--- src/rtl/negate_arbiter.sv ---
// negate_arbiter: round-robin shared conditional-negate datapath with registered tagged result and overflow counters
module negate_arbiter #(
  parameter int CNT_W = 4
) (
  input  logic             clk,
  input  logic             rst,
  input  logic             req0_valid,
  input  logic [7:0]       req0_a,
  input  logic             req0_sign,
  output logic             req0_ready,
  input  logic             req1_valid,
  input  logic [7:0]       req1_a,
  input  logic             req1_sign,
  output logic             req1_ready,
  output logic             res_valid,
  input  logic             res_ready,
  output logic [7:0]       res_d,
  output logic             res_ovfl,
  output logic             res_id,
  input  logic             cnt_clr,
  output logic [CNT_W-1:0] ovfl_cnt0,
  output logic [CNT_W-1:0] ovfl_cnt1
);
  localparam logic [CNT_W-1:0] CNT_MAX = '1;
  logic             r_last;
  logic             r_res_valid;
  logic [7:0]       r_res_d;
  logic             r_res_ovfl;
  logic             r_res_id;
  logic [CNT_W-1:0] r_cnt0;
  logic [CNT_W-1:0] r_cnt1;
  logic             w_can_acc;
  logic             w_grant;
  logic             w_issue;
  logic [7:0]       w_a;
  logic             w_sign;
  logic [7:0]       w_d;
  logic             w_ovfl;
  // Grant defaults to requester 0 when idle so its ready is visible before valid.
  always_comb begin
    w_can_acc = ~r_res_valid | res_ready;
    w_grant   = (req0_valid & req1_valid) ? ~r_last : req1_valid;
    w_issue   = w_can_acc & (w_grant ? req1_valid : req0_valid);
    w_a       = w_grant ? req1_a : req0_a;
    w_sign    = w_grant ? req1_sign : req0_sign;
    w_d       = w_sign ? (~w_a + 8'd1) : w_a;
    w_ovfl    = w_sign & (w_a == 8'h80);
  end
  assign req0_ready = w_can_acc & ~w_grant;
  assign req1_ready = w_can_acc & w_grant;
  always_ff @(posedge clk) begin
    if (rst) begin
      r_last      <= 1'b1;
      r_res_valid <= 1'b0;
      r_res_d     <= 8'h00;
      r_res_ovfl  <= 1'b0;
      r_res_id    <= 1'b0;
    end else if (w_issue) begin
      r_last      <= w_grant;
      r_res_valid <= 1'b1;
      r_res_d     <= w_d;
      r_res_ovfl  <= w_ovfl;
      r_res_id    <= w_grant;
    end else if (res_ready) begin
      r_res_valid <= 1'b0;
    end
  end
  always_ff @(posedge clk) begin
    if (rst || cnt_clr) begin
      r_cnt0 <= '0;
      r_cnt1 <= '0;
    end else if (w_issue && w_ovfl) begin
      if (!w_grant && r_cnt0 != CNT_MAX) r_cnt0 <= r_cnt0 + 1'b1;
      if (w_grant && r_cnt1 != CNT_MAX) r_cnt1 <= r_cnt1 + 1'b1;
    end
  end
  assign res_valid = r_res_valid;
  assign res_d     = r_res_d;
  assign res_ovfl  = r_res_ovfl;
  assign res_id    = r_res_id;
  assign ovfl_cnt0 = r_cnt0;
  assign ovfl_cnt1 = r_cnt1;
endmodule

--- config.mk ---
export PLATFORM = asap7
export DESIGN_NAME = negate_arbiter
export DESIGN_NICKNAME = d
export VERILOG_FILES = /design/src/rtl/negate_arbiter.sv
export SDC_FILE = /design/constraint.sdc
export NUM_CORES = 1
export LEC_CHECK = 0
export ABC_CLOCK_PERIOD_IN_PS = 410
export BUFFER_PORTS_ARGS = -buffer_cell BUFx4_ASAP7_75t_R
export CORE_AREA = 1 1 8.1 8.3
export CORNER = TC
export CTS_CLUSTER_SIZE = 10
export DETAILED_ROUTE_END_ITERATION = 10
export DIE_AREA = 0 0 9.1 9.3
export GPL_TIMING_DRIVEN = 0
export HOLD_SLACK_MARGIN = 10.0
export PLACE_DENSITY = 0.76
export SYNTH_ARGS = -nofsm -noshare
export SYNTH_HDL_FRONTEND = slang
export SYNTH_SLANG_ARGS = --single-unit
--- constraint.sdc ---
# times in ps, capacitances in fF
create_clock -name clk -period 410 [get_ports clk]
set_clock_uncertainty 15 [all_clocks]
set_input_delay 61.5 -clock clk [delete_from_list [all_inputs] [get_ports clk]]
set_output_delay 61.5 -clock clk [all_outputs]
set_load 3 [all_outputs]
# Word level (Yosys, flattened, before mapping)
# Cells that the tools add are included.
# op_classes
reduce_logical	8
div	0
muxes	7
n_lt_le_gt_ge	0
eq_ne	3
shifts	0
n_mul	0
n_addsub	3
n_bitwise	10
# op_table
operator	n
two-way mux 8 bit	2
adder 4 x 1 -> 4 bit (second input constant)	2
adder 8 x 1 -> 8 bit (second input constant)	1
equality test 8 bit (second input constant)	1
!= test 4 bit (second input constant)	2
NOT 8 bit	1
bitwise AND 1 bit	5
two-way mux 1 bit	5
AND reduction 2 bit	2
logical AND 1 bit	3
NOT 1 bit	3
nonzero test 2 bit	1
zero test 1 bit	1
logical OR 1 bit	1
OR 1 bit	1
# totals
word_cells	38
input_bits	24
ramBits	0
memories	0
latchBits	0
register_bits	20
rom_bits	0
out_inout_bits	21

# Longest topological paths before layout
# Gate-level depths: netlist (run 1).
# logic_depth
word_depth	7
ltp_mapped	9
mapped_depth_nobuf	6

# Worst setup path after synthesis (run 1)
# Ideal clock, no wire load.
# synth_timing
kind	in2reg
startpoint	in req0_valid
endpoint	reg r_cnt0[3], in the netlist ovfl_cnt0[3]
arrival_time_ps	300.7
path_buffers	3
stages	9
required_time_ps	374.2
slack_ps	73.5
setup_ps	20.8
cell_sequence	BUFx6f OA22x2 BUFx6f OA211x2 BUFx6f AOI22x1 OR4x2 OR5x1 AOI21x1
# synth_via
elab_chain_cells	7
elab_cells_between_ends	12
classes_between	eq/ne (1); mux (4); bitwise (3); reduce/logical (4)
# synth_rtl
item	line	rtl
from (decl)	7	input logic req0_valid,
bitwise AND 1 bit	42	w_grant = (req0_valid & req1_valid) ? ~r_last : req1_valid;
two-way mux 1 bit	42	
two-way mux 8 bit	44	w_a = w_grant ? req1_a : req0_a;
equality test 8 bit	47	w_ovfl = w_sign & (w_a == 8'h80);
bitwise AND 1 bit	47	
logical AND 1 bit	72	end else if (w_issue && w_ovfl) begin
AND reduction 2 bit (no source line) *	--	
to (signal assigned)	73	if (!w_grant && r_cnt0 != CNT_MAX) r_cnt0 <= r_cnt0 + 1'b1;
to (decl)	30	logic [CNT_W-1:0] r_cnt0;
# Every way passes the cells marked *; elsewhere a longest branch is shown, timed or not.
# A chain may end at the register's enable or synchronous reset.

# Worst setup path after layout (run 1)
# layout_timing
startpoint	reg r_last
endpoint	out req0_ready
# layout_via
elab_chain_cells	4
# layout_rtl
item	line	rtl
from (decl)	25	logic r_last;
from (signal assigned)	59	r_last <= w_grant;
NOT 1 bit	42	
two-way mux 1 bit	42	
NOT 1 bit	49	assign req0_ready = w_can_acc & ~w_grant;
bitwise AND 1 bit	49	
to (decl)	10	output logic req0_ready,
# No other way between the ends.

==> results of run 1 <==
-- layout make-up --
class                           count  area (sq um)
Clock buffer                        4         0.335
Tap cell                           52          1.52
Timing Repair Buffer               43          4.39
Sequential cell                    20          5.83
Inverter                           27          1.18
Multi-Input combinational cell    130          13.4
Buffer                             12          1.14
Fill cell                         288          21.9
-- cells in the mapped netlist, drive strengths merged --
master  count
AND4        4
AO21       12
AND3       10
NOR2       12
OA21        6
OA31        1
OR4         7
NAND2       9
OR2         6
OR5         2
DFFHQN     20
AOI211      3
BUF        12
AOI22       2
OA211      11
OR3        12
AO32        4
NOR3        2
AND2        9
OA22        1
AOI21      10
INV        27
OAI21       7
-- layout by cell type (no fill, tap or decap) --
cell type | Yosys | layout
BUFx6f | 3 | 3
NAND2x1 | 9 | 9
INVx1 | 27 | 27
AOI211x1 | 3 | 3
OR2x2 | 6 | 6
AOI22x1 | 2 | 2
BUFx4f | 0 | 1
OR4x1 | 6 | 6
AND3x1 | 10 | 10
NOR2x1 | 12 | 12
BUFx3 | 3 | 3
OR3x1 | 11 | 11
OR5x1 | 2 | 2
OR3x2 | 1 | 1
OA211x2 | 11 | 11
BUFx4 | 0 | 43
BUFx2 | 6 | 9
NOR3x1 | 2 | 2
AO21x1 | 12 | 12
OA21x2 | 6 | 6
AND2x2 | 9 | 9
OA31x2 | 1 | 1
AO32x1 | 4 | 4
OA22x2 | 1 | 1
AOI21x1 | 10 | 10
OR4x2 | 1 | 1
AND4x1 | 4 | 4
DFFHQNx1 | 20 | 20
OAI21x1 | 7 | 7
-- stage by stage --
stage	hold slack, ps	std cells
3_3_place_gp	40.4	284
6_report	17.5	288
2_1_floorplan	39.1	189
3_5_place_dp	41.0	284
5_1_grt	13.9	288
4_1_cts	16.3	288
-- layer usage --
metal / routed length (um) / up-vias
M2: 178 / 933
M3: 198 / 94
M5: 22 / 0
M6: 0 / 0
M4: 47 / 25
M1: - / 756
M7: 0 / -
-- worst min-delay path: stages --
cell and delay [ps]:
BUFx6f 15, NOR2x1 12, AOI21x1 9
-- kinds of logic after synthesis --
family                 Yosys count  share of synthesized area [%]
and+or+nand+nor                 73                           31.5
AOI/OAI and AO/OA               57                           30.6
buffers and inverters           39                           10.8
DFF                             20                           27.1
-- flip-flops by register name, summed over array words and instances, names as in the netlist --
register and count:
res_id 1, r_last 1, res_valid 1, ovfl_cnt0 4, res_d 8, ovfl_cnt1 4, res_ovfl 1
-- power by group --
part,total (mW),internal [mW],switching [mW]
sequential,0.0634,0.0617,0.00165
clock,0.0311,0.0120,0.0191
combinational,0.0529,0.0264,0.0265
-- how the worst min path moves through the flow --
stage,endpoint,depth (start not counted),slack (ps),startpoint
after global routing,res_valid,3,14,req0_valid
after detailed placement,ovfl_cnt1[3],1,41,ovfl_cnt1[3]
after CTS,res_valid,3,16,req0_valid
after global placement,ovfl_cnt1[3],1,40,ovfl_cnt1[3]
after floorplan,ovfl_cnt1[3],1,39,ovfl_cnt1[3]
final,res_valid,3,18,req0_valid
==> summary.txt, run 1 <==
Critical path
  • Worst setup path class: reg -> out
  • Worst path top cell family by delay: buffers and inverters
  • Reg2reg path depth: 8
  • Critical path data arrival time: roughly 270 ps
  • Crit start category: flip-flop
  • RR Startpoint: r_last
  • R2R Setup Slk: 69 ps
  • CP max stage cell: DFFHQNx1
  • Req. time, crit path: about 330 ps
  • CP Depth: 6
  • Critical Path Fanout Max: 10
  • Worst R2R End: ovfl_cnt0[3]
  • Setup crit start: r_last
  • Setup crit end kind: output pin
  • Most used cell, CP: BUFx2
  • CP cell instances: BUFx2 -> INVx1 -> AO21x1 -> BUFx2 -> AND2x2 -> BUFx4
  • Critical Path End: req0_ready
  • Max incr delay on CP: approximately 55 ps
  • Buf/Inv on CP: 4

CTS
  • H-tree Lvls: 1
  • Clock Sinks: 20
  • Post-CTS setup buffers: 0
  • CTS tree: built
  • Num CTS Buffers: 3
  • Cell at the root of the clock tree: BUFx2
  • CTS clk-pin slew, worst paths: between 30 and 40 ps
  • Hold_buf cts: 0
  • Clock Latency Late Sink: a little under 50 ps
  • Clk buf depth: 2
  • Post-cts sizing count: 0

Yosys
  • Register area share after synthesis: between 20% and 30%
  • Top post-synthesis cells by area: DFFHQNx1, OA211x2, INVx1, AOI21x1, AO21x1
  • Post-synthesis cell type count: 27
  • #FFs+latches synth: 20
  • Synth top area share: approximately 27%
  • Syn Nets: 213
  • Yosys warning total: 1
  • Cells after Synth: about 190
  • Post-synth top area cell: DFFHQNx1
  • Mapped Area: between 20 and 25 sq um
  • Mean Syn Cell Area: about 0.11 sq um

Placement
  • Place WS: 41.7 ps
  • Gp weighted congestion: roughly 0.5
  • Post-DP Area: 27.4 sq um
  • Dpl hpwl: about 360 um
  • I/O Buffers: 43

Power and ir drop
  • PwrDens: 5310 nW/um^2
  • LEAKAGE: around 25 nW
  • Tot Pwr: around 0.15 mW
  • VDD IR-drop max: around 1400 uV

Routing
  • WL final: between 400 and 500 um
  • Vias per inst: between 6 and 7
  • WL/cell: roughly 1.6 um
  • DRC viols: 0
  • DR vias: roughly 1800
  • Final ANT Viol Nets: 0
  • DRT Pass-1 Iters: 3
  • DRT iter0 DRCs: 46

STA
  • TNS Setup: 0 ps
  • Final Critical Period: ~350 ps
  • Hold Vio Cnt, Final: 0
  • Fmax: roughly 2.9 GHz
  • Slew Viols, Final: 0
  • Fin worst setup slack: slightly above 60 ps
  • # setup viols final: 0
  • Rel. slew slack: roughly 79%
  • RSZ-0062 raised after global routing: false
  • Tcrit/Tclk final: roughly 85%
  • Worst Max-Slew Pin Slew: ~68 ps

Floorplanning
  • I/O pin count: 45
  • Core area: 49.7 sq um
  • Die Area: about 85 sq um
  • DIE HEIGHT: between 9 and 10 um
  • Row cnt: 26
  • Initial core utilization: 43.3%
  • Die X: between 9 and 10 um

Hold path
  • HP Class: in -> reg

Run status
  • Status: finished, final reports clean

Flow run
  • Max-cap check violation count: 0

Global route
  • First-pass GRT wire length: roughly 750 um
  • M4 track demand over resource: 3.12%
  • Largest net degree at the start of global routing: 12
  • Gr busiest metal: M2
  • GRT Resource Usage Total: 7.00%
  • Routing usage on M3: around an eighth
  • Number of global-route vias before repair: around 1800
  • GR Util M2: 15.8%
  • Grt ovf: 0

Cells and area
  • Final Util: a little under three fifths
  • Ant. Diodes: 0
  • Share of cells above drive strength 1: ~40%
  • Area grow syn2layout: 29.0%
  • Final Instance Area: ~28 sq um
  • Final nets: between 200 and 300
Power figures use the tool's default switching activity.
==> run 2: changes to the inputs <==
==> config.mk (replaced) <==
export PLATFORM = asap7
export DESIGN_NAME = negate_arbiter
export DESIGN_NICKNAME = d
export VERILOG_FILES = /design/src/rtl/negate_arbiter.sv
export SDC_FILE = /design/constraint.sdc
export NUM_CORES = 1
export LEC_CHECK = 0
export ABC_AREA = 1
export ABC_CLOCK_PERIOD_IN_PS = 300
export BUFFER_PORTS_ARGS = -buffer_cell BUFx4_ASAP7_75t_R
export CORE_AREA = 1 1 8.4 8.6
export CORNER = TC
export CTS_CLUSTER_SIZE = 10
export DETAILED_ROUTE_END_ITERATION = 10
export DIE_AREA = 0 0 9.4 9.6
export GPL_TIMING_DRIVEN = 0
export HOLD_SLACK_MARGIN = 10.0
export PLACE_DENSITY = 0.78
export SYNTH_ARGS = -nofsm -noshare
export SYNTH_HDL_FRONTEND = slang
export SYNTH_SLANG_ARGS = --single-unit
==> constraint.sdc (replaced) <==
# times in ps, capacitances in fF
create_clock -name clk -period 300 [get_ports clk]
set_clock_uncertainty 15 [all_clocks]
set_input_delay 45 -clock clk [delete_from_list [all_inputs] [get_ports clk]]
set_output_delay 45 -clock clk [all_outputs]
set_load 3 [all_outputs]
==> summary.txt, run 2 <==
Floorplanning
  • Die Area: 90.2 sq um (+6.6%)
  • Initial core utilization: 44.0% (+0.65 points)
  • I/O pin count: 45 (unchanged)
  • Core area: 53.5 sq um (+7.8%)
  • DIE HEIGHT: 9.60 um (+3.2%)
  • Die X: 9.40 um (+3.3%)
  • Row cnt: 27 (+3.8%)

STA
  • Final Critical Period: between 300 and 400 ps
  • Fin worst setup slack: -15.6 ps (-77.9 ps)
  • Worst Max-Slew Pin Slew: 58.9 ps (-9.03 ps)
  • TNS Setup: -107 ps (-107 ps)
  • Slew Viols, Final: 0 (unchanged)
  • RSZ-0062 raised after global routing: true
  • Tcrit/Tclk final: 105%
  • Hold Vio Cnt, Final: 0 (unchanged)
  • Rel. slew slack: 81.6% (+2.8 points)
  • # setup viols final: 9 (+9)
  • Fmax: about 3.2 GHz

Global route
  • First-pass GRT wire length: 739 um (-2.0%)
  • Number of global-route vias before repair: 1696 (-3.9%)
  • GRT Resource Usage Total: 6.41% (-0.59 points)
  • Grt ovf: 0 (unchanged)
  • Largest net degree at the start of global routing: 11 (-1)

Power and ir drop
  • PwrDens: 6910 nW/um^2 (+30%)
  • Tot Pwr: 0.232 mW (+58%)
  • LEAKAGE: 30.6 nW (+21%)
  • VDD IR-drop max: 1670 uV (+21%)

Cells and area
  • Flip-flop count of the largest register after layout: 8 (unchanged)
  • Multi-input logic area: 15.5 sq um (+16%)
  • Final nets: 305 (+17%)
  • Area grow syn2layout: 42.9%
  • Fill count: 260 (-9.7%)
  • Most common cell after layout, fill and taps aside: BUFx4
  • Final Util: 62.8% (+6.9 points)
  • Fin cells: 333 (+16%)
  • Ant. Diodes: 0 (unchanged)
  • Most frequent cells in the layout: BUFx4, INVx1, NAND2x1, BUFx3, DFFHQNx1
  • Share of cells above drive strength 1: 52.3% (+12 points)
  • Area occupied by registers: 5.83 sq um (unchanged)

CTS
  • Clock Sinks: 20 (unchanged)
  • Clock Latency Late Sink: 45 ps (-3 ps)
  • Cell at the root of the clock tree: BUFx2
  • CTS tree: built
  • CTS clk-pin slew, worst paths: 32 ps (-4 ps)
  • Num CTS Buffers: 3 (unchanged)
  • Clk buf depth: 2 (unchanged)
  • H-tree Lvls: 1 (unchanged)

Critical path
  • Worst setup path class: reg -> reg
  • Worst path top cell family by delay: simple AND/OR/NAND/NOR gates
  • RR Startpoint: r_last
  • Req. time, crit path: 321 ps (-12 ps)
  • CP max stage cell: DFFHQNx1
  • Setup crit start: r_last
  • Most used cell, CP: NOR2x2
  • Critical path data arrival time: 337 ps (+66 ps)
  • Buf/Inv on CP: 4 (unchanged)
  • CP cell instances: BUFx3 -> OAI21x1 -> BUFx6f -> BUFx12f -> BUFx3 -> AND2x4 -> OAI21x1 -> NOR2x2 -> NAND3x2 -> NOR2x2 -> AO21x2 -> NOR2x2
  • Max incr delay on CP: 60 ps (+5 ps)
  • Crit start category: flip-flop
  • Critical Path Fanout Max: 8 (-2)
  • Setup crit end kind: flip-flop

Yosys
  • Post-synthesis cell type count: 26 (-3.7%)
  • Synth top area share: 24.8% (-2.3 points)
  • Yosys warning total: 1 (unchanged)
  • Mean Syn Cell Area: 0.117 sq um (+2.9%)
  • Post-synth top area cell: DFFHQNx1
  • Mapped Area: 23.5 sq um (+9.4%)
  • Count leader, synth: INVx1
  • Cells after Synth: 201 (+6.3%)
  • Most frequent cells after synthesis: INVx1, NAND2x1, DFFHQNx1
  • Top post-synthesis cells by area: DFFHQNx1, NAND2x1, OA21x2, INVx1, NOR2x2
  • Register area share after synthesis: 24.8% (-2.3 points)
  • Async S/R FF share, synth: 0% (unchanged)
  • #FFs+latches synth: 20 (unchanged)
  • Ys flop type: DFFHQNx1
  • Syn Nets: 225 (+5.6%)

Routing
  • DRT Pass-1 Iters: 2 (-1)
  • DR vias: 1768 (-2.2%)
  • DRT iter0 DRCs: 3 (-93%)
  • Vias per inst: 5.31 (-15%)
  • DRC viols: 0 (unchanged)
  • WL/cell: 1.34 um (-14%)
  • WL final: 445 um (-0.45%)
  • Final ANT Viol Nets: 0 (unchanged)

Hold path
  • Beginning of the worst hold path: rst
  • HP Class: in -> reg

Placement
  • I/O Buffers: 44 (+2.3%)
  • Gp weighted congestion: 0.501 (-0.65%)
  • Placed insts: 299 (+5.3%)
  • Dpl hpwl: 339 um (-5.4%)

Run status
  • Status: finished with violations
  • Failing checks: setup timing

Flow run
  • Max-cap check violation count: 0 (unchanged)
## run 2: kinds of logic after synthesis
family	synth area share, %
AO/OA/AOI/OAI	20.0
XOR/XNOR	5.51
buffers and inverters	11.0
flip-flops	24.8
AND/OR/NAND/NOR	38.7
## run 2: final timing paths
| kind | slack, ps | endpoint | cells after the start |
|---|---|---|---|
| worst min-delay path | 12 | res_d[6] | 3 |
| worst max-delay path | -16 | ovfl_cnt0[1] | 12 |
| worst min register to register | 37 | ovfl_cnt1[3] | 1 |
| worst max register to register | -16 | ovfl_cnt0[1] | 12 |
## run 2: per-stage QoR
step	area, sq um	setup WS (ps)	hold WS, ps
final	33.6	-15.6	11.8
after floorplan	23.6	-3.36	36.8
after detailed placement	29.7	-43.5	38.6
after global routing	33.6	-27.3	10.4
after CTS	32.5	-11.4	10.9
after global placement	29.7	-43.0	38.0
## run 2: tightest hold or removal path, cell delays in order
cell and delay (ps):
BUFx4 22, AO21x1 16, AOI21x1 8
## run 2: power breakdown
group / total, mW / internal (mW) / switching, mW
sequential: 0.0865 / 0.0849 / 0.00164
combinational: 0.112 / 0.0580 / 0.0538
clock: 0.0338 / 0.0105 / 0.0233
total: 0.232 / 0.153 / 0.0788
## run 2: layout make-up
class / instances / share of cell area (%)
Buffer: 5 / 1.91
Sequential cell: 20 / 17.3
Clock buffer: 3 / 0.650
Multi-Input combinational cell: 133 / 46.2
Inverter: 42 / 5.72
Tap cell: 54 / 4.68
Timing Repair Buffer: 76 / 23.5
## run 2: what timing repair did
action	in CTS	in global routing
setup buffers	22	10
hold buffers	0	0
pin swaps	23	26
gates resized for setup	9	5
setup endpoints to repair	15	15
## run 2: layer usage
layer | global-route usage (%) | wire [um]
M6 | 0 | 0
M7 | 0 | 0
M4 | 1.51 | 32
M5 | 2.68 | 24
M3 | 13.1 | 216
M2 | 13.9 | 172
